File: config.mk
export PLATFORM = ihp-sg13g2
export DESIGN_NAME = approx_adder_error_sweeper
export DESIGN_NICKNAME = d
export VERILOG_FILES = /design/src/rtl/approx_adder_error_sweeper.sv
export SDC_FILE = /design/constraint.sdc
export NUM_CORES = 1
export LEC_CHECK = 0
export BUFFER_PORTS_ARGS = -buffer_cell sg13g2_buf_2
export CAP_MARGIN = 20
export CORE_MARGIN = 35
export CORE_UTILIZATION = 23
export DETAILED_ROUTE_END_ITERATION = 16
export GPL_ROUTABILITY_DRIVEN = 1
export HOLD_SLACK_MARGIN = 0.06
export MAX_ROUTING_LAYER = Metal4
export PLACE_DENSITY = 0.38
export SYNTH_ARGS = -nofsm -noshare
export SYNTH_HDL_FRONTEND = slang
export SYNTH_SLANG_ARGS = --single-unit
File: constraint.sdc
create_clock -name clk -period 1.3 [get_ports clk]
set_input_delay 0.26 -clock clk [delete_from_list [all_inputs] [get_ports clk]]
set_output_delay 0.26 -clock clk [all_outputs]
set_load 0.03 [all_outputs]
File: src/rtl/approx_adder_error_sweeper.sv
// approx_adder_error_sweeper: drives every operand pair into a combinational
// approximate adder, scores each returned sum against the exact sum through
// a two-stage pipeline, and reports max/count/sum of absolute error plus the
// first vector whose error exceeds ET.
// Optional build macro: SUBXPAT_EARLY_ABORT_EN (stop the sweep on the first
// threshold violation).
module approx_adder_error_sweeper #(
  parameter int IN_W  = 2,
  parameter int OUT_W = 3,
  parameter int ET    = 5
) (
  input  logic                    clk,
  input  logic                    rst,
  input  logic                    start,
  output logic [IN_W-1:0]         dut_a,
  output logic [IN_W-1:0]         dut_b,
  input  logic [OUT_W-1:0]        dut_sum,
  output logic                    busy,
  output logic                    done,
  output logic [OUT_W-1:0]        max_err,
  output logic [2*IN_W:0]         err_count,
  output logic [OUT_W+2*IN_W-1:0] sum_abs_err,
  output logic                    wce_viol,
  output logic [2*IN_W-1:0]       viol_idx
);

  localparam int IDX_W = 2 * IN_W;
  localparam int CNT_W = IDX_W + 1;
  localparam int SUM_W = OUT_W + IDX_W;

  typedef enum logic [1:0] {IDLE, SWEEP, DRAIN, DONE} state_t;

  state_t            state;
  state_t            state_next;
  logic [IDX_W-1:0]  counter;
  logic              accept;
  logic              last_vec;
  logic              abort;

  logic              vld_p0;
  logic [OUT_W-1:0]  exact_p0;
  logic              vld_p1;
  logic [OUT_W-1:0]  sum_p1;
  logic [OUT_W-1:0]  exact_p1;
  logic [IDX_W-1:0]  idx_p1;
  logic [OUT_W-1:0]  abs_err_p1;
  logic              viol_p1;

  // Absolute difference of two unsigned OUT_W values; always fits in OUT_W.
  function automatic logic [OUT_W-1:0] abs_diff(input logic [OUT_W-1:0] x,
                                                input logic [OUT_W-1:0] y);
    logic signed [OUT_W:0] d;
    d = $signed({1'b0, x}) - $signed({1'b0, y});
    if (d < 0) d = -d;
    return d[OUT_W-1:0];
  endfunction

  assign accept   = start && ((state == IDLE) || (state == DONE));
  assign last_vec = (counter == {IDX_W{1'b1}});

  // Stage 0: vector presented to the adder this cycle
  assign vld_p0   = (state == SWEEP);
  assign exact_p0 = OUT_W'({1'b0, dut_a}) + OUT_W'({1'b0, dut_b});

  // Stage 2: error of the registered vector, first-violation detect
  assign abs_err_p1 = abs_diff(exact_p1, sum_p1);
  assign viol_p1    = vld_p1 && (int'(abs_err_p1) > ET) && !wce_viol;

`ifdef SUBXPAT_EARLY_ABORT_EN
  assign abort = viol_p1;
`else
  assign abort = 1'b0;
`endif

  // State register
  always_ff @(posedge clk) begin
    if (rst) state <= IDLE;
    else     state <= state_next;
  end

  // Next-state logic; an abort leaves SWEEP through one DRAIN cycle
  always_comb begin
    state_next = state;
    case (state)
      IDLE:    if (start) state_next = SWEEP;
      SWEEP:   if (abort || last_vec) state_next = DRAIN;
      DRAIN:   state_next = DONE;
      DONE:    if (start) state_next = SWEEP;
      default: state_next = IDLE;
    endcase
  end

  // Outputs decoded from state; operands are parked at 0 outside SWEEP
  always_comb begin
    busy  = (state == SWEEP) || (state == DRAIN);
    done  = (state == DONE);
    dut_a = '0;
    dut_b = '0;
    if (state == SWEEP) {dut_b, dut_a} = counter;
  end

  // Vector counter: restarts on accept, freezes on abort
  always_ff @(posedge clk) begin
    if (rst || accept)                counter <= '0;
    else if (state == SWEEP && !abort) counter <= counter + 1'b1;
  end

  // Stage 1: capture adder result, exact sum and index; abort drops in-flight data
  always_ff @(posedge clk) begin
    if (rst) vld_p1 <= 1'b0;
    else     vld_p1 <= vld_p0 && !abort;
    sum_p1   <= dut_sum;
    exact_p1 <= exact_p0;
    idx_p1   <= counter;
  end

  // Stage 2: accumulate error metrics; first violation is latched once
  always_ff @(posedge clk) begin
    if (rst || accept) begin
      max_err     <= '0;
      err_count   <= '0;
      sum_abs_err <= '0;
      wce_viol    <= 1'b0;
      viol_idx    <= '0;
    end else if (vld_p1) begin
      if (abs_err_p1 > max_err) max_err <= abs_err_p1;
      if (abs_err_p1 != '0)     err_count <= err_count + CNT_W'(1);
      sum_abs_err <= sum_abs_err + SUM_W'(abs_err_p1);
      if (viol_p1) begin
        wce_viol <= 1'b1;
        viol_idx <= idx_p1;
      end
    end
  end

endmodule

File: ihp-sg13g2_excerpts/config.mk
# Excerpt of ihp-sg13g2/config.mk
# The design's config.mk overrides what is set with ?=.
export DONT_USE_CELLS += \
sg13g2_lgcp_1 \
sg13g2_sighold \
sg13g2_slgcp_1 \
sg13g2_dfrbp_2
export CORE_MARGIN ?= 17.5
export PLACE_DENSITY ?= 0.65
export MIN_ROUTING_LAYER    ?= Metal2
export MAX_ROUTING_LAYER    ?= Metal5
File: ihp-sg13g2_excerpts/tech.lef
# Excerpt of ihp-sg13g2/lef/sg13g2_tech.lef
LAYER Metal2
  TYPE ROUTING ;
  DIRECTION VERTICAL ;
  PITCH 0.48 ;
  WIDTH 0.20 ;
END Metal2
LAYER Metal3
  TYPE ROUTING ;
  DIRECTION HORIZONTAL ;
  PITCH 0.42 ;
  WIDTH 0.20 ;
END Metal3
LAYER Metal4
  TYPE ROUTING ;
  DIRECTION VERTICAL ;
  PITCH 0.48 ;
  WIDTH 0.20 ;
END Metal4
LAYER Metal5
  TYPE ROUTING ;
  DIRECTION HORIZONTAL ;
  PITCH 0.42 ;
  WIDTH 0.20 ;
END Metal5
# Excerpt of ihp-sg13g2/lef/sg13g2_stdcell.lef
SITE CoreSite
  CLASS CORE ;
  SIZE 0.48 BY 3.78 ;
END CoreSite
File: ihp-sg13g2_excerpts/setRC.tcl
# Excerpt of ihp-sg13g2/setRC.tcl
# Resistance in kohm and capacitance in pF, per um of wire. Final timing uses extracted values instead.
set_layer_rc -layer Metal2 -resistance 2.53519E-03 -capacitance 1.69121E-04
set_layer_rc -layer Metal3 -resistance 1.54329E-03 -capacitance 1.82832E-04
set_layer_rc -layer Metal4 -resistance 6.31424E-04 -capacitance 1.66454E-04
set_layer_rc -layer Metal5 -resistance 6.84051E-04 -capacitance 8.57431E-05
set_wire_rc -signal -resistance 2.07259E-03 -capacitance 1.73072E-04
set_wire_rc -clock -resistance 2.48603E-03 -capacitance 1.44812E-04
File: ihp-sg13g2_excerpts/cells.lib
/* An excerpt, not the whole library; the values are those that the flow read. Cells: for some kinds
   of gate, the type with the most total area after synthesis of the first run. It also covers part
   of the worst setup path after synthesis of the first run. Some of that path's arcs have their
   delay table, with only the index points near the path's slews and loads. Of an arc's conditions,
   only those that set its delay on the path are kept. Further tables are examples, with their first
   few index points only. Everything else is left out. */
/* ihp-sg13g2/lib/sg13g2_stdcell_typ_1p20V_25C.lib */
library (sg13g2_stdcell_typ_1p20V_25C) {
  delay_model : table_lookup;
  capacitive_load_unit (1,pf);
  leakage_power_unit : "1pW";
  time_unit : "1ns";
  voltage_unit : "1V";
  nom_temperature : 25;
  nom_voltage : 1.2;
  operating_conditions (sg13g2_stdcell_typ_1p20V_25C) {
    process : 1;
    temperature : 25;
    voltage : 1.2;
  }
  lu_table_template (TIMING_DELAY_7x7ds1) {
    variable_1 : input_net_transition;
    variable_2 : total_output_net_capacitance;
  }
  power_lut_template (passive_POWER_7x1ds1) {
    variable_1 : input_transition_time;
  }
  cell (sg13g2_a21oi_1) {
    area : 9.072;
    cell_leakage_power : 114.477;
    pin (Y) {
      direction : "output";
      function : "!((A1*A2)+B1)";
    }
    pin (A1) {
      direction : "input";
      capacitance : 0.00301392;
      rise_capacitance : 0.00298592;
      fall_capacitance : 0.00304192;
    }
    pin (A2) {
      direction : "input";
      capacitance : 0.00304949;
      rise_capacitance : 0.00309582;
      fall_capacitance : 0.00300316;
    }
    pin (B1) {
      direction : "input";
      capacitance : 0.00287829;
      rise_capacitance : 0.0029488;
      fall_capacitance : 0.00280779;
    }
  }
  cell (sg13g2_a22oi_1) {
    area : 10.8486;
    pin (Y) {
      direction : "output";
      function : "!((A1*A2)+(B1*B2))";
      timing () {
        related_pin : "A1";
        timing_sense : negative_unate;
        timing_type : combinational;
        when : "(A2 * B1)";
        cell_rise (TIMING_DELAY_7x7ds1) {
          index_1 ("0.0186, 0.0966");
          index_2 ("0.001, 0.0234");
          values ( \
            "0.0540753, 0.18555", \
            "0.082028, 0.218856" \
          );
        }
      }
    }
    pin (A1) {
      direction : "input";
      capacitance : 0.00310361;
      rise_capacitance : 0.00308057;
      fall_capacitance : 0.00312665;
    }
    pin (A2) {
      direction : "input";
      capacitance : 0.00309569;
      rise_capacitance : 0.00314706;
      fall_capacitance : 0.00304433;
    }
    pin (B1) {
      direction : "input";
      capacitance : 0.00303787;
      rise_capacitance : 0.00317505;
      fall_capacitance : 0.0029007;
    }
    pin (B2) {
      direction : "input";
      capacitance : 0.00301539;
      rise_capacitance : 0.00307879;
      fall_capacitance : 0.002952;
    }
  }
  cell (sg13g2_and3_1) {
    area : 12.7008;
    pin (X) {
      direction : "output";
      function : "(A*B*C)";
      timing () {
        related_pin : "B";
        timing_sense : positive_unate;
        timing_type : combinational;
        cell_rise (TIMING_DELAY_7x7ds1) {
          index_1 ("0.174, 0.3294, 0.6408");
          index_2 ("0.001, 0.0234, 0.039");
          values ( \
            "0.152556, 0.230409, 0.27465", \
            "0.186527, 0.267492, 0.311633", \
            "0.234867, 0.322889, 0.367178" \
          );
        }
      }
    }
    pin (A) {
      direction : "input";
      capacitance : 0.00253572;
      rise_capacitance : 0.0025286;
      fall_capacitance : 0.00254283;
    }
    pin (B) {
      direction : "input";
      capacitance : 0.00251441;
      rise_capacitance : 0.00255653;
      fall_capacitance : 0.00247229;
    }
    pin (C) {
      direction : "input";
      capacitance : 0.00252248;
      rise_capacitance : 0.00257661;
      fall_capacitance : 0.00246835;
    }
  }
  cell (sg13g2_dfrbpq_1) {
    area : 48.9888;
    cell_leakage_power : 510.516;
    pin (Q) {
      direction : "output";
      function : "IQ";
      timing () {
        related_pin : "CLK";
        timing_sense : non_unate;
        timing_type : rising_edge;
        cell_rise (TIMING_DELAY_7x7ds1) {
          index_1 ("0.0186, 0.0966");
          index_2 ("0.001, 0.0234");
          values ( \
            "0.156312, 0.221556", \
            "0.193883, 0.259702" \
          );
        }
      }
    }
    pin (CLK) {
      direction : "input";
      capacitance : 0.00276968;
      rise_capacitance : 0.00296935;
      fall_capacitance : 0.00253673;
      internal_power () {
        rise_power (passive_POWER_7x1ds1) {
          index_1 ("0.0186, 0.0966, 0.174");
          values ( \
            "0.0110468, 0.0106605, 0.0106869" \
          );
        }
      }
    }
    pin (D) {
      direction : "input";
      capacitance : 0.00141962;
      rise_capacitance : 0.00140953;
      fall_capacitance : 0.00142972;
    }
    pin (RESET_B) {
      direction : "input";
      capacitance : 0.00508666;
      rise_capacitance : 0.00509659;
      fall_capacitance : 0.00507838;
    }
    ff (IQ,IQN) {
      clear : "RESET_B'";
      clocked_on : "CLK";
      next_state : "D";
    }
  }
  cell (sg13g2_mux2_1) {
    area : 18.144;
    pin (X) {
      direction : "output";
      function : "(!S*A0)+(S*A1)";
      timing () {
        related_pin : "S";
        timing_sense : negative_unate;
        timing_type : combinational;
        when : "(A0 * !A1)";
        cell_fall (TIMING_DELAY_7x7ds1) {
          index_1 ("0.0186, 0.0966, 0.174");
          index_2 ("0.001, 0.0234");
          values ( \
            "0.138607, 0.204684", \
            "0.171992, 0.237997", \
            "0.193266, 0.259153" \
          );
        }
      }
    }
    pin (A0) {
      direction : "input";
      capacitance : 0.00278055;
      rise_capacitance : 0.00282301;
      fall_capacitance : 0.00273808;
    }
    pin (A1) {
      direction : "input";
      capacitance : 0.00288461;
      rise_capacitance : 0.0029269;
      fall_capacitance : 0.00284232;
    }
    pin (S) {
      direction : "input";
      capacitance : 0.00505031;
      rise_capacitance : 0.00509659;
      fall_capacitance : 0.00500403;
    }
  }
  cell (sg13g2_nor2_1) {
    area : 7.2576;
    cell_leakage_power : 82.9235;
    pin (Y) {
      direction : "output";
      function : "!(A+B)";
    }
    pin (A) {
      direction : "input";
      capacitance : 0.00304068;
      rise_capacitance : 0.00301218;
      fall_capacitance : 0.00306918;
    }
    pin (B) {
      direction : "input";
      capacitance : 0.00291906;
      rise_capacitance : 0.00299277;
      fall_capacitance : 0.00284534;
    }
  }
  cell (sg13g2_nor2b_1) {
    area : 9.072;
    pin (Y) {
      direction : "output";
      function : "!(A+!B_N)";
      timing () {
        related_pin : "B_N";
        timing_sense : positive_unate;
        timing_type : combinational;
        cell_rise (TIMING_DELAY_7x7ds1) {
          index_1 ("0.0186, 0.0966, 0.174");
          index_2 ("0.001, 0.0234");
          values ( \
            "0.0718906, 0.203199", \
            "0.105429, 0.236985", \
            "0.126989, 0.258726" \
          );
        }
      }
    }
    pin (A) {
      direction : "input";
      capacitance : 0.00292348;
      rise_capacitance : 0.00299738;
      fall_capacitance : 0.00284958;
    }
    pin (B_N) {
      direction : "input";
      capacitance : 0.00226593;
      rise_capacitance : 0.00229613;
      fall_capacitance : 0.00223574;
    }
  }
  cell (sg13g2_nor3_2) {
    area : 16.3296;
    pin (Y) {
      direction : "output";
      function : "!(A+B+C)";
      timing () {
        related_pin : "C";
        timing_sense : negative_unate;
        timing_type : combinational;
        cell_fall (TIMING_DELAY_7x7ds1) {
          index_1 ("0.0186, 0.0966, 0.174");
          index_2 ("0.001, 0.0468, 0.078");
          values ( \
            "0.0219158, 0.0750388, 0.109612", \
            "0.0433905, 0.121461, 0.158881", \
            "0.0543906, 0.156197, 0.200116" \
          );
        }
      }
    }
    pin (A) {
      direction : "input";
      capacitance : 0.00575969;
      rise_capacitance : 0.00569391;
      fall_capacitance : 0.00582547;
    }
    pin (B) {
      direction : "input";
      capacitance : 0.0057518;
      rise_capacitance : 0.00575015;
      fall_capacitance : 0.00575344;
    }
    pin (C) {
      direction : "input";
      capacitance : 0.00557185;
      rise_capacitance : 0.00574315;
      fall_capacitance : 0.00540054;
    }
  }
}
* Cells and area after synthesis of the first run, for the excerpt's cell types
** Instances and area
- dfrbpq_1 :: count 37, area of all instances 1812.6 um^2
- nor2_1 :: count 23, area of all instances 166.9 um^2
- a21oi_1 :: count 16, area of all instances 145.2 um^2
- mux2_1 :: count 6, area of all instances 108.9 um^2
- nor2b_1 :: count 6, area of all instances 54.4 um^2
- a22oi_1 :: count 4, area of all instances 43.4 um^2
- and3_1 :: count 3, area of all instances 38.1 um^2
- nor3_2 :: count 1, area of all instances 16.3 um^2
- types not in the excerpt (23) :: count 106, area of all instances 1048.7 um^2
- all cells :: count 202, area of all instances 3434.5 um^2

* Worst setup path after synthesis of the first run, arc by arc
OpenSTA, ideal clock, no wires.
** Start of the path
- Kind :: flip-flop to flip-flop
- Launch clock arrival :: 0.0000 ns
** Arcs
- dfrbpq_1 :: arc CLK to Q, edges rise to rise, input transition 0.0000 ns, load capacitance 0.0107 pF, cell delay 0.1755 ns
- nor2b_1 :: arc B_N to Y, edges rise to rise, input transition 0.0543 ns, load capacitance 0.0082 pF, cell delay 0.1297 ns
- mux2_1 :: arc S to X, edges rise to fall, input transition 0.0904 ns, load capacitance 0.0061 pF, cell delay 0.1843 ns
- a22oi_1 :: arc A1 to Y, edges fall to rise, input transition 0.0446 ns, load capacitance 0.0195 pF, cell delay 0.1732 ns
- and3_1 :: arc B to X, edges rise to rise, input transition 0.2004 ns, load capacitance 0.0087 pF, cell delay 0.1853 ns
- nor3_2 :: arc C to Y, edges rise to fall, input transition 0.0587 ns, load capacitance 0.0175 pF, cell delay 0.0567 ns
- nor4_2 :: arc C to Y, edges fall to rise, input transition 0.0522 ns, load capacitance 0.0051 pF, cell delay 0.1264 ns
- mux2_1 :: arc S to X, edges rise to fall, input transition 0.1168 ns, load capacitance 0.0014 pF, cell delay 0.1788 ns
** End of the path
- Arrival time :: 1.2100 ns
- Required time :: 1.1782 ns
- Slack :: -0.0318 ns

==> results of run 1 <==
[cells by family (layout without fill, tap and decap cells)]
family / count (synthesis) / in the layout / share of synthesized area
other: 1 / 37 / 0.00211
flip-flops: 37 / 37 / 0.528
buffers and inverters: 13 / 85 / 0.0227
AO/OA/AOI/OAI: 40 / 40 / 0.114
XOR/XNOR: 15 / 15 / 0.0634
AND/OR/NAND/NOR: 90 / 90 / 0.238
multiplexers: 6 / 6 / 0.0317
[worst max-delay path by stage]
stage | start | endpoint | cells past startpoint
CTS | exact_p1[0] | sum_abs_err[3] | 8
global placement | sum_p1[0] | sum_abs_err[3] | 9
floorplan | exact_p1[2] | sum_abs_err[6] | 7
finish | exact_p1[2] | max_err[1] | 9
global route | exact_p1[0] | sum_abs_err[3] | 8
detailed placement | sum_p1[0] | sum_abs_err[3] | 9
[routing by layer]
metal   GRT usage  wire length [um]
Metal3     0.0474              3260
Metal4          0                14
Metal2     0.0619              3700
Metal5          -                 0
[per-stage QoR]
step	utilization	setup TNS, ns	cell area [sq um]
after global routing	0.309	-1.17	4410
after detailed placement	0.294	-0.165	4200
final	0.309	-0.228	4410
after floorplan	-	-0.0282	3700
after CTS	0.305	-0.270	4360
after global placement	0.294	-0.0843	4200
[critical path, stage by stage, from the launching register on]
cell	delay, ns
dfrbpq_1	0.19
nor2b_2	0.11
mux2_1	0.18
a22oi_1	0.16
buf_1	0.12
and3_1	0.11
a221oi_1	0.04
buf_2	0.11
or3_1	0.15
a21oi_2	0.06
[cell type report]
cell class,instances,area (sq um),area share
clock buffers,9,131,0.0296
multi-input cells,151,1560,0.355
flip-flops and latches,37,1820,0.412
clock inverters,3,16.3,0.00370
repair buffers,64,566,0.128
tie cells,37,269,0.0609
inverters,9,49.0,0.0111
[report_power, final]
| part | switching [mW] | internal [mW] |
|---|---|---|
| clock | 0.284 | 0.261 |
| sequential | 0.0148 | 1.56 |
| combinational | 0.0893 | 0.0602 |
| total | 0.388 | 1.88 |
[registers in the layout, indices dropped and copies added, names as in the netlist]
name         cells
err_count        5
state            2
vld_p1           1
wce_viol         1
counter          4
max_err          3
viol_idx         4
exact_p1         3
idx_p1           4
sum_abs_err      7
sum_p1           3
[cell usage after synthesis (all sizes together)]
cell / count
a22oi: 4
inv: 9
and3: 4
nor2: 24
a21oi: 16
xor2: 6
and2: 14
tiehi: 1
a21o: 4
nand2: 14
a221oi: 1
nand2b: 3
nor2b: 8
nand3: 4
nand4: 2
nor3: 10
xnor2: 9
nor4: 3
o21ai: 15
buf: 4
mux2: 6
or2: 1
dfrbpq: 37
or3: 3
[what timing repair did]
item,4_1_cts,5_1_grt
setup buffers,1,1
gates cloned,0,0
endpoints found under the setup margin,10,12
resized for setup,3,8
pin swaps,8,6
==> run summary, run 1 <==
I/O pin cnt: 32
RSZ-0062 raised after global routing: true
Avg Cell Area, Syn: 17.0 sq um
FF-to-FF End: max_err[1]
count of pins over their slew limit: 0
first-pass GRT wire length: 10800 um
Mapped Cells: 202
GP Congestion: 0.602
Leak: 626 nW
Hold Crit Depth: 1
most frequent cells in the layout: buf_2, tiehi, dfrbpq_1
DRT Pass-1 Iters: 4
hold crit path type: primary input to flip-flop
Placed Instances: 296
via count: 1566
worst setup margin: -0.0514 ns
number of vias per cell: 5.05
core box area: 14300 sq um
share of cells above drive strength 1: 0.213
final hold violations: 0
Synth top area share: 0.528
FMAX: 0.740 GHz
htree depth: 3
# Taps: 0
WL final: 6970 um
PnR Total Power: 2.27 mW
Synth Warn #: 1
Initial Util: 0.240
Finished Layout Cells: 310
final setup violation count: 6
initial drt markers: 47
nets@finish: 315
PwrDens: 515 nW/um^2
#FFs+latches synth: 37
r2r worst-path depth: 9
Hold Crit Start: dut_sum[2]
Root Driver: buf_4
Max-slew headroom: 0.928
failing checks: setup timing
CTS sink count: 37
Hold Path Sink: sum_p1[2]
total gr overflow: 0
vias in the first global route: 1707
fillers: 990
CP endpoint kind: flip-flop
TritonCTS clock tree: done
max-fanout violation count: 0
post-DR wirelength/cell: 22.5 um
WP data required: 1.41 ns
antenna violations before repair: 0
Critical Path Source Type: flip-flop
row count: 31
area delta synth->final: 28.4%
Port Buf Inserts: 31
status: complete, but fails checks
Post-DP HPWL: 5420 um
CTS buffer count: 9
reg-to-reg startpoint: exact_p1[2]
Seq/Total Area, Yosys: 0.528
Slew @ Worst Pin: 0.181 ns
MaxCap Viol Count: 0
critical-path maximum fanout: 4
cell area after synthesis: 3430 sq um
worst setup path category: flip-flop to flip-flop
largest net degree at the start of global routing: 9
min cycle time layout: 1.35 ns
Synth cell types: 31
WHS: 0.122 ns
Die Ht: 192 um
peak supply drop: 0.00339 V
fin crit share: 1.04
Worst Path Arrival: 1.46 ns
Post-DRT Antenna Nets: 0
Worst-Skew Late Latency: 0.23 ns
most common cell after layout, fill and taps aside: buf_2
Place WS: -0.0511 ns
Post-CTS Hold Fix Bufs: 0
maximum buffer depth of the clock tree: 2
R2R setup slack: -0.05 ns
die width: 192 um
Total GRT Usage: 0.0373
number of diodes: 0
clock transition at the registers of the reported paths: 0.04 ns
Die ar.: 36900 sq um
drt drc: 0
Yosys top cell by area: dfrbpq_1
synth top area cells: dfrbpq_1, nor2_1, a21oi_1
final clock skew: 0.00610 ns
No activity file was read; power rests on OpenSTA's default activity.
==> inputs of run 2 (changes only) <==
- PLACE_DENSITY: 0.38 -> not set
- PLACE_DENSITY_LB_ADDON: not set -> 0.08
==> run 2 against run 1 <==
The flow still finishes with violations (setup timing). Sequential share of layout area decreased by 0.46 points. Total power about the same. Sequential cell count unchanged. Design area increased by 1.0%. Die area unchanged. Utilization increased by 0.32 points. Global-route usage about the same. Hold slack got worse by 0.0096 ns. Count of clock-buffer cells in the layout unchanged. Sequential power about the same. Cell count increased by 2.9%. Largest cell class unchanged. Largest power group unchanged. Highest routed layer is now Metal3.
==> run summary, run 2 (synthesized netlist as in run 1, its figures left out) <==
status: complete, but fails checks
failing checks: setup timing
vias in the first global route: 1694 (-0.76%)
Initial Util: 0.240 (unchanged)
max FFs per register: 7 (unchanged)
dpl cell area: 4200 sq um (unchanged)
Die ar.: 36900 sq um (unchanged)
min cycle time layout: 1.37 ns (+0.0185 ns)
busiest grt layer: Metal2
Port Buf Inserts: 31 (unchanged)
area delta synth->final: 29.7%
Worst Path Arrival: 1.47 ns (about the same)
largest net degree at the start of global routing: 9 (unchanged)
FMAX: 0.730 GHz (-1.4%)
Root Driver: buf_4
post-route cell area: 4460 sq um (+1.0%)
kind of cell adding the most delay to the critical path: simple AND/OR/NAND/NOR gates
WL final: 6960 um (-0.19%)
Critical Path Source Type: flip-flop
Die Ht: 192 um (unchanged)
max incr delay on CP: 0.19 ns (about the same)
Finished Layout Cells: 319 (+2.9%)
Leak: 624 nW (-0.26%)
cell repeated most along the worst path: buf_2
MaxCap Viol Count: 0 (unchanged)
Metal3 Routed Length: 3450 um (+5.7%)
DRT Pass-1 Iters: 3 (-1)
CTS buffer count: 9 (unchanged)
critical-path cell list: nor2b_2 -> mux2_1 -> a22oi_1 -> buf_2 -> and3_1 -> a221oi_1 -> buf_2 -> or3_1 -> a21oi_1
TNS Setup: -0.187 ns (+0.0409 ns)
fin crit share: 1.05 (+0.0143)
biggest regs: sum_abs_err (7), err_count (5)
count of pins over their slew limit: 0 (unchanged)
PwrDens: 510 nW/um^2 (-1.0%)
max-fanout violation count: 0 (unchanged)
# Taps: 0 (unchanged)
I/O pin cnt: 32 (unchanged)
htree depth: 3 (unchanged)
TritonCTS clock tree: done
Metal2 usage: 0.0588 (-0.00308)
final hold violations: 0 (unchanged)
GR Util Metal4: 0 (unchanged)
most common cell after layout, fill and taps aside: buf_2
Largest Register: sum_abs_err
Post-CTS Hold Fix Bufs: 0 (unchanged)
CTS sink count: 37 (unchanged)
GR Layer Usage Metal3: 0.0487 (+0.00132)
Slew @ Worst Pin: 0.192 ns (+0.0111 ns)
final setup violation count: 7 (+1)
Max-slew headroom: 0.923 (-0.00442)
via count: 1598 (+2.0%)
CP max-delay cell: dfrbpq_1
nets@finish: 324 (+2.9%)
critical-path maximum fanout: 4 (unchanged)
final clock skew: 0.00858 ns (+0.00248 ns)
worst setup path category: flip-flop to flip-flop
die width: 192 um (unchanged)
maximum buffer depth of the clock tree: 2 (unchanged)
initial drt markers: 44 (-6.4%)
Worst-Skew Late Latency: 0.23 ns (about the same)
number of diodes: 0 (unchanged)
WL Metal2: 3520 um (-4.9%)
Total GRT Usage: 0.0369 (-0.000436)
most frequent cells in the layout: buf_2, tiehi, dfrbpq_1
hold crit path type: primary input to flip-flop
share of cells above drive strength 1: 0.204 (-0.00914)
core box area: 14300 sq um (unchanged)
Placed Instances: 298 (+0.68%)
GP Congestion: 0.605 (+0.48%)
drt drc: 0 (unchanged)
Post-DP HPWL: 5420 um (about the same)
Crit path buffers/inverters: 2 (unchanged)
post-DR wirelength/cell: 21.8 um (-3.0%)
clock transition at the registers of the reported paths: 0.05 ns (about the same)
Place WS: -0.0397 ns (+0.0114 ns)
antenna violations before repair: 0 (unchanged)
RSZ-0062 raised after global routing: true
number of vias per cell: 5.01 (-0.84%)
Post-DRT Antenna Nets: 0 (unchanged)
row count: 31 (unchanged)
Metal4 WL: 0 um (-100%)
total gr overflow: 0 (unchanged)
worst setup margin: -0.0699 ns (-0.0185 ns)
CP endpoint kind: flip-flop
first-pass GRT wire length: 10700 um (-0.73%)
peak supply drop: 0.0172 V (+410%)
WP data required: 1.40 ns (about the same)
## run 2: cell types whose count changed in the layout (fill, tap and decap cells not counted), sizes merged
| cell | delta |
|---|---|
| buf | +9 |
## run 2: timing repair
action / CTS / global route
pin swaps: 6 / 8
setup buffers: 2 / 8
endpoints found under the setup margin: 8 / 19
resized for setup: 2 / 8
## run 2: power breakdown
part	switching [mW]	total, mW	internal [mW]
clock	0.286	0.547	0.261
sequential	0.0152	1.58	1.56
combinational	0.0882	0.149	0.0611
## run 2: worst paths after layout
check	from	end	slack (ns)	cells after the start
min	dut_sum[1]	sum_p1[1]	0.11	1
min reg2reg	counter[0]	idx_p1[0]	0.27	0
max	exact_p1[2]	max_err[1]	-0.07	9
max reg2reg	exact_p1[2]	max_err[1]	-0.07	9
## run 2: worst reg2reg max path, stage delays in order (launching register included)
cell	delay (ns)
dfrbpq_1	0.19
nor2b_2	0.12
mux2_1	0.18
a22oi_1	0.15
buf_2	0.14
and3_1	0.11
a221oi_1	0.04
buf_2	0.11
or3_1	0.14
a21oi_1	0.07
## run 2: routing by layer
| layer | up-vias | part of all wire |
|---|---|---|
| Metal5 | - | 0 |
| Metal2 | 682 | 0.51 |
| Metal1 | 916 | - |
| Metal4 | 0 | 0 |
| Metal3 | 0 | 0.49 |
## run 2: through the flow
stage                     total power, mW  hold WS, ns   util
after global placement               1.74        0.264  0.294
after CTS                            2.30       0.0957  0.306
after global routing                 2.37       0.0701  0.312
after floorplan                      1.68        0.236      -
after detailed placement             1.74        0.261  0.294
final                                2.27        0.112  0.312
## run 2: cell type report
type	count	area, sq um
Fill cell	989	9830
Sequential cell	37	1810
Multi-Input combinational cell	151	1560
Timing Repair Buffer	73	619
Tie cell	37	269
Clock buffer	9	131
Inverter	9	49.0
Clock inverter	3	16.3
==> inputs of run 3 (changes only) <==
- GPL_TIMING_DRIVEN: not set -> 0
==> run 3 against run 2 <==
The flow still finishes with violations (setup timing). Global-route usage up 0.19 points. Sequential cell count unchanged. Worst setup slack got worse by 0.0039 ns. Via count is essentially flat. Hold slack worse by 0.0078 ns. Critical endpoint is now sum_abs_err[6]. Largest power group unchanged.
==> run summary, run 3 (synthesized netlist as in run 1, its figures left out) <==
status: complete, but fails checks
failing checks: setup timing
CP endpoint kind: flip-flop
total gr overflow: 0 (unchanged)
peak supply drop: 0.00303 V (-82%)
critical-path cell list: nor2b_2 -> mux2_1 -> a22oi_1 -> and3_1 -> nor3_2 -> nor4_2 -> mux2_1
number of vias per cell: 5.19 (+3.6%)
Initial Util: 0.240 (unchanged)
DRT Pass-1 Iters: 4 (+1)
hold crit path type: primary input to flip-flop
count of pins over their slew limit: 0 (unchanged)
max incr delay on CP: 0.20 ns (about the same)
nets@finish: 313 (-3.4%)
most frequent cells in the layout: buf_2, tiehi, dfrbpq_1
Max-slew headroom: 0.896 (-0.0275)
TNS Setup: -0.321 ns (-0.133 ns)
biggest regs: sum_abs_err (7), err_count (5)
TritonCTS clock tree: done
post-route cell area: 4390 sq um (-1.5%)
Finished Layout Cells: 308 (-3.4%)
most common cell after layout, fill and taps aside: buf_2
FMAX: 0.728 GHz (-0.29%)
core box area: 14300 sq um (unchanged)
final hold violations: 0 (unchanged)
Leak: 629 nW (+0.85%)
first-pass GRT wire length: 11100 um (+3.4%)
initial drt markers: 58 (+32%)
Placed Instances: 272 (-8.7%)
fin crit share: 1.06 (+0.00304)
die width: 192 um (unchanged)
CTS buffer count: 9 (unchanged)
Total GRT Usage: 0.0387 (+0.00186)
RSZ-0062 raised after global routing: true
share of cells above drive strength 1: 0.231 (+0.0268)
dpl cell area: 4000 sq um (-4.7%)
Die ar.: 36900 sq um (unchanged)
final clock skew: 0.0127 ns (+0.00416 ns)
PwrDens: 520 nW/um^2 (+2.0%)
worst setup path category: flip-flop to flip-flop
area delta synth->final: 27.8%
GP Congestion: 0.605 (about the same)
post-DR wirelength/cell: 24.1 um (+11%)
CTS sink count: 37 (unchanged)
clock transition at the registers of the reported paths: 0.05 ns (about the same)
max FFs per register: 7 (unchanged)
Worst-Skew Late Latency: 0.24 ns (about the same)
vias in the first global route: 1640 (-3.2%)
htree depth: 3 (unchanged)
drt drc: 0 (unchanged)
worst setup margin: -0.0738 ns (-0.00395 ns)
antenna violations before repair: 0 (unchanged)
Die Ht: 192 um (unchanged)
Root Driver: buf_4
Post-CTS Hold Fix Bufs: 0 (unchanged)
Metal3 Routed Length: 3540 um (+2.8%)
cell repeated most along the worst path: mux2_1
Post-DRT Antenna Nets: 0 (unchanged)
Largest Register: sum_abs_err
Slew @ Worst Pin: 0.261 ns (+0.0689 ns)
via count: 1599 (+0.063%)
WL Metal2: 3820 um (+8.7%)
# Taps: 0 (unchanged)
reg-to-reg startpoint: exact_p1[2]
Worst Path Arrival: 1.49 ns (+0.02 ns)
WL final: 7430 um (+6.7%)
Critical Path Source Type: flip-flop
WP data required: 1.41 ns (about the same)
critical-path maximum fanout: 5 (+1)
row count: 31 (unchanged)
PnR Total Power: 2.28 mW (+0.48%)
largest net degree at the start of global routing: 9 (unchanged)
MaxCap Viol Count: 0 (unchanged)
number of diodes: 0 (unchanged)
min cycle time layout: 1.37 ns (+0.00395 ns)
final setup violation count: 7 (unchanged)
I/O pin cnt: 32 (unchanged)
Hold Crit Start: dut_sum[1]
maximum buffer depth of the clock tree: 2 (unchanged)
Port Buf Inserts: 31 (unchanged)
CP max-delay cell: dfrbpq_2
Setup crit start: exact_p1[2]
Post-DP HPWL: 5470 um (+0.97%)
max-fanout violation count: 0 (unchanged)
Metal4 WL: 61 um (+61 um)
## run 3: changes by cell type in the layout (fill, tap and decap cells not counted)
cell,before,now
nand2_2,0,1
nand2_1,14,13
dfrbpq_2,1,4
nor3_2,1,3
dfrbpq_1,36,33
buf_8,1,0
nor3_1,9,7
buf_4,9,10
buf_1,32,21
## run 3: worst max-delay path, delay by kind of cell (launching register included)
kind | cells | cell delay (ns)
compound gates | 1 | 0.16
flops | 1 | 0.20
mux | 2 | 0.37
simple gates | 4 | 0.51
## run 3: path summary, 6_finish.rpt
path	endpoint	slack (ns)	depth (start not counted)
min reg2reg	idx_p1[2]	0.26	0
min	sum_p1[1]	0.10	1
max	sum_abs_err[6]	-0.07	7
max reg2reg	sum_abs_err[6]	-0.07	7
## run 3: report_power, final
part | total (mW) | switching, mW | internal [mW]
clock network | 0.556 | 0.295 | 0.261
logic | 0.151 | 0.0922 | 0.0584
registers | 1.58 | 0.0147 | 1.56
total | 2.28 | 0.401 | 1.88
## run 3: layout make-up
class | count | area (sq um)
Fill cell | 994 | 9900
Tie cell | 37 | 269
Timing Repair Buffer | 58 | 499
Buffer | 4 | 30.8
Multi-Input combinational cell | 151 | 1580
Clock inverter | 3 | 16.3
Clock buffer | 9 | 131
Inverter | 9 | 49.0
Sequential cell | 37 | 1820
## run 3: timing repair
action,4_1_cts,5_1_grt
setup endpoints to repair,10,24
hold endpoints to repair,0,0
pin swaps,9,12
setup buffers,11,13
gates resized for setup,9,9
## run 3: through the flow
step / hold slack [ns] / utilization / worst slack (ns)
2_1_floorplan: 0.236 / - / -0.0142
3_3_place_gp: 0.261 / 0.279 / -0.183
3_5_place_dp: 0.259 / 0.280 / -0.190
4_1_cts: 0.0883 / 0.299 / -0.0756
5_1_grt: 0.0669 / 0.307 / -0.168
6_report: 0.104 / 0.307 / -0.0738
## run 3: layer usage
metal | part of all wire | vias up | track usage
Metal1 | - | 892 | -
Metal5 | 0 | - | -
Metal3 | 0.48 | 13 | 0.0495
Metal2 | 0.51 | 694 | 0.0639
Metal4 | 0.0082 | 0 | 0
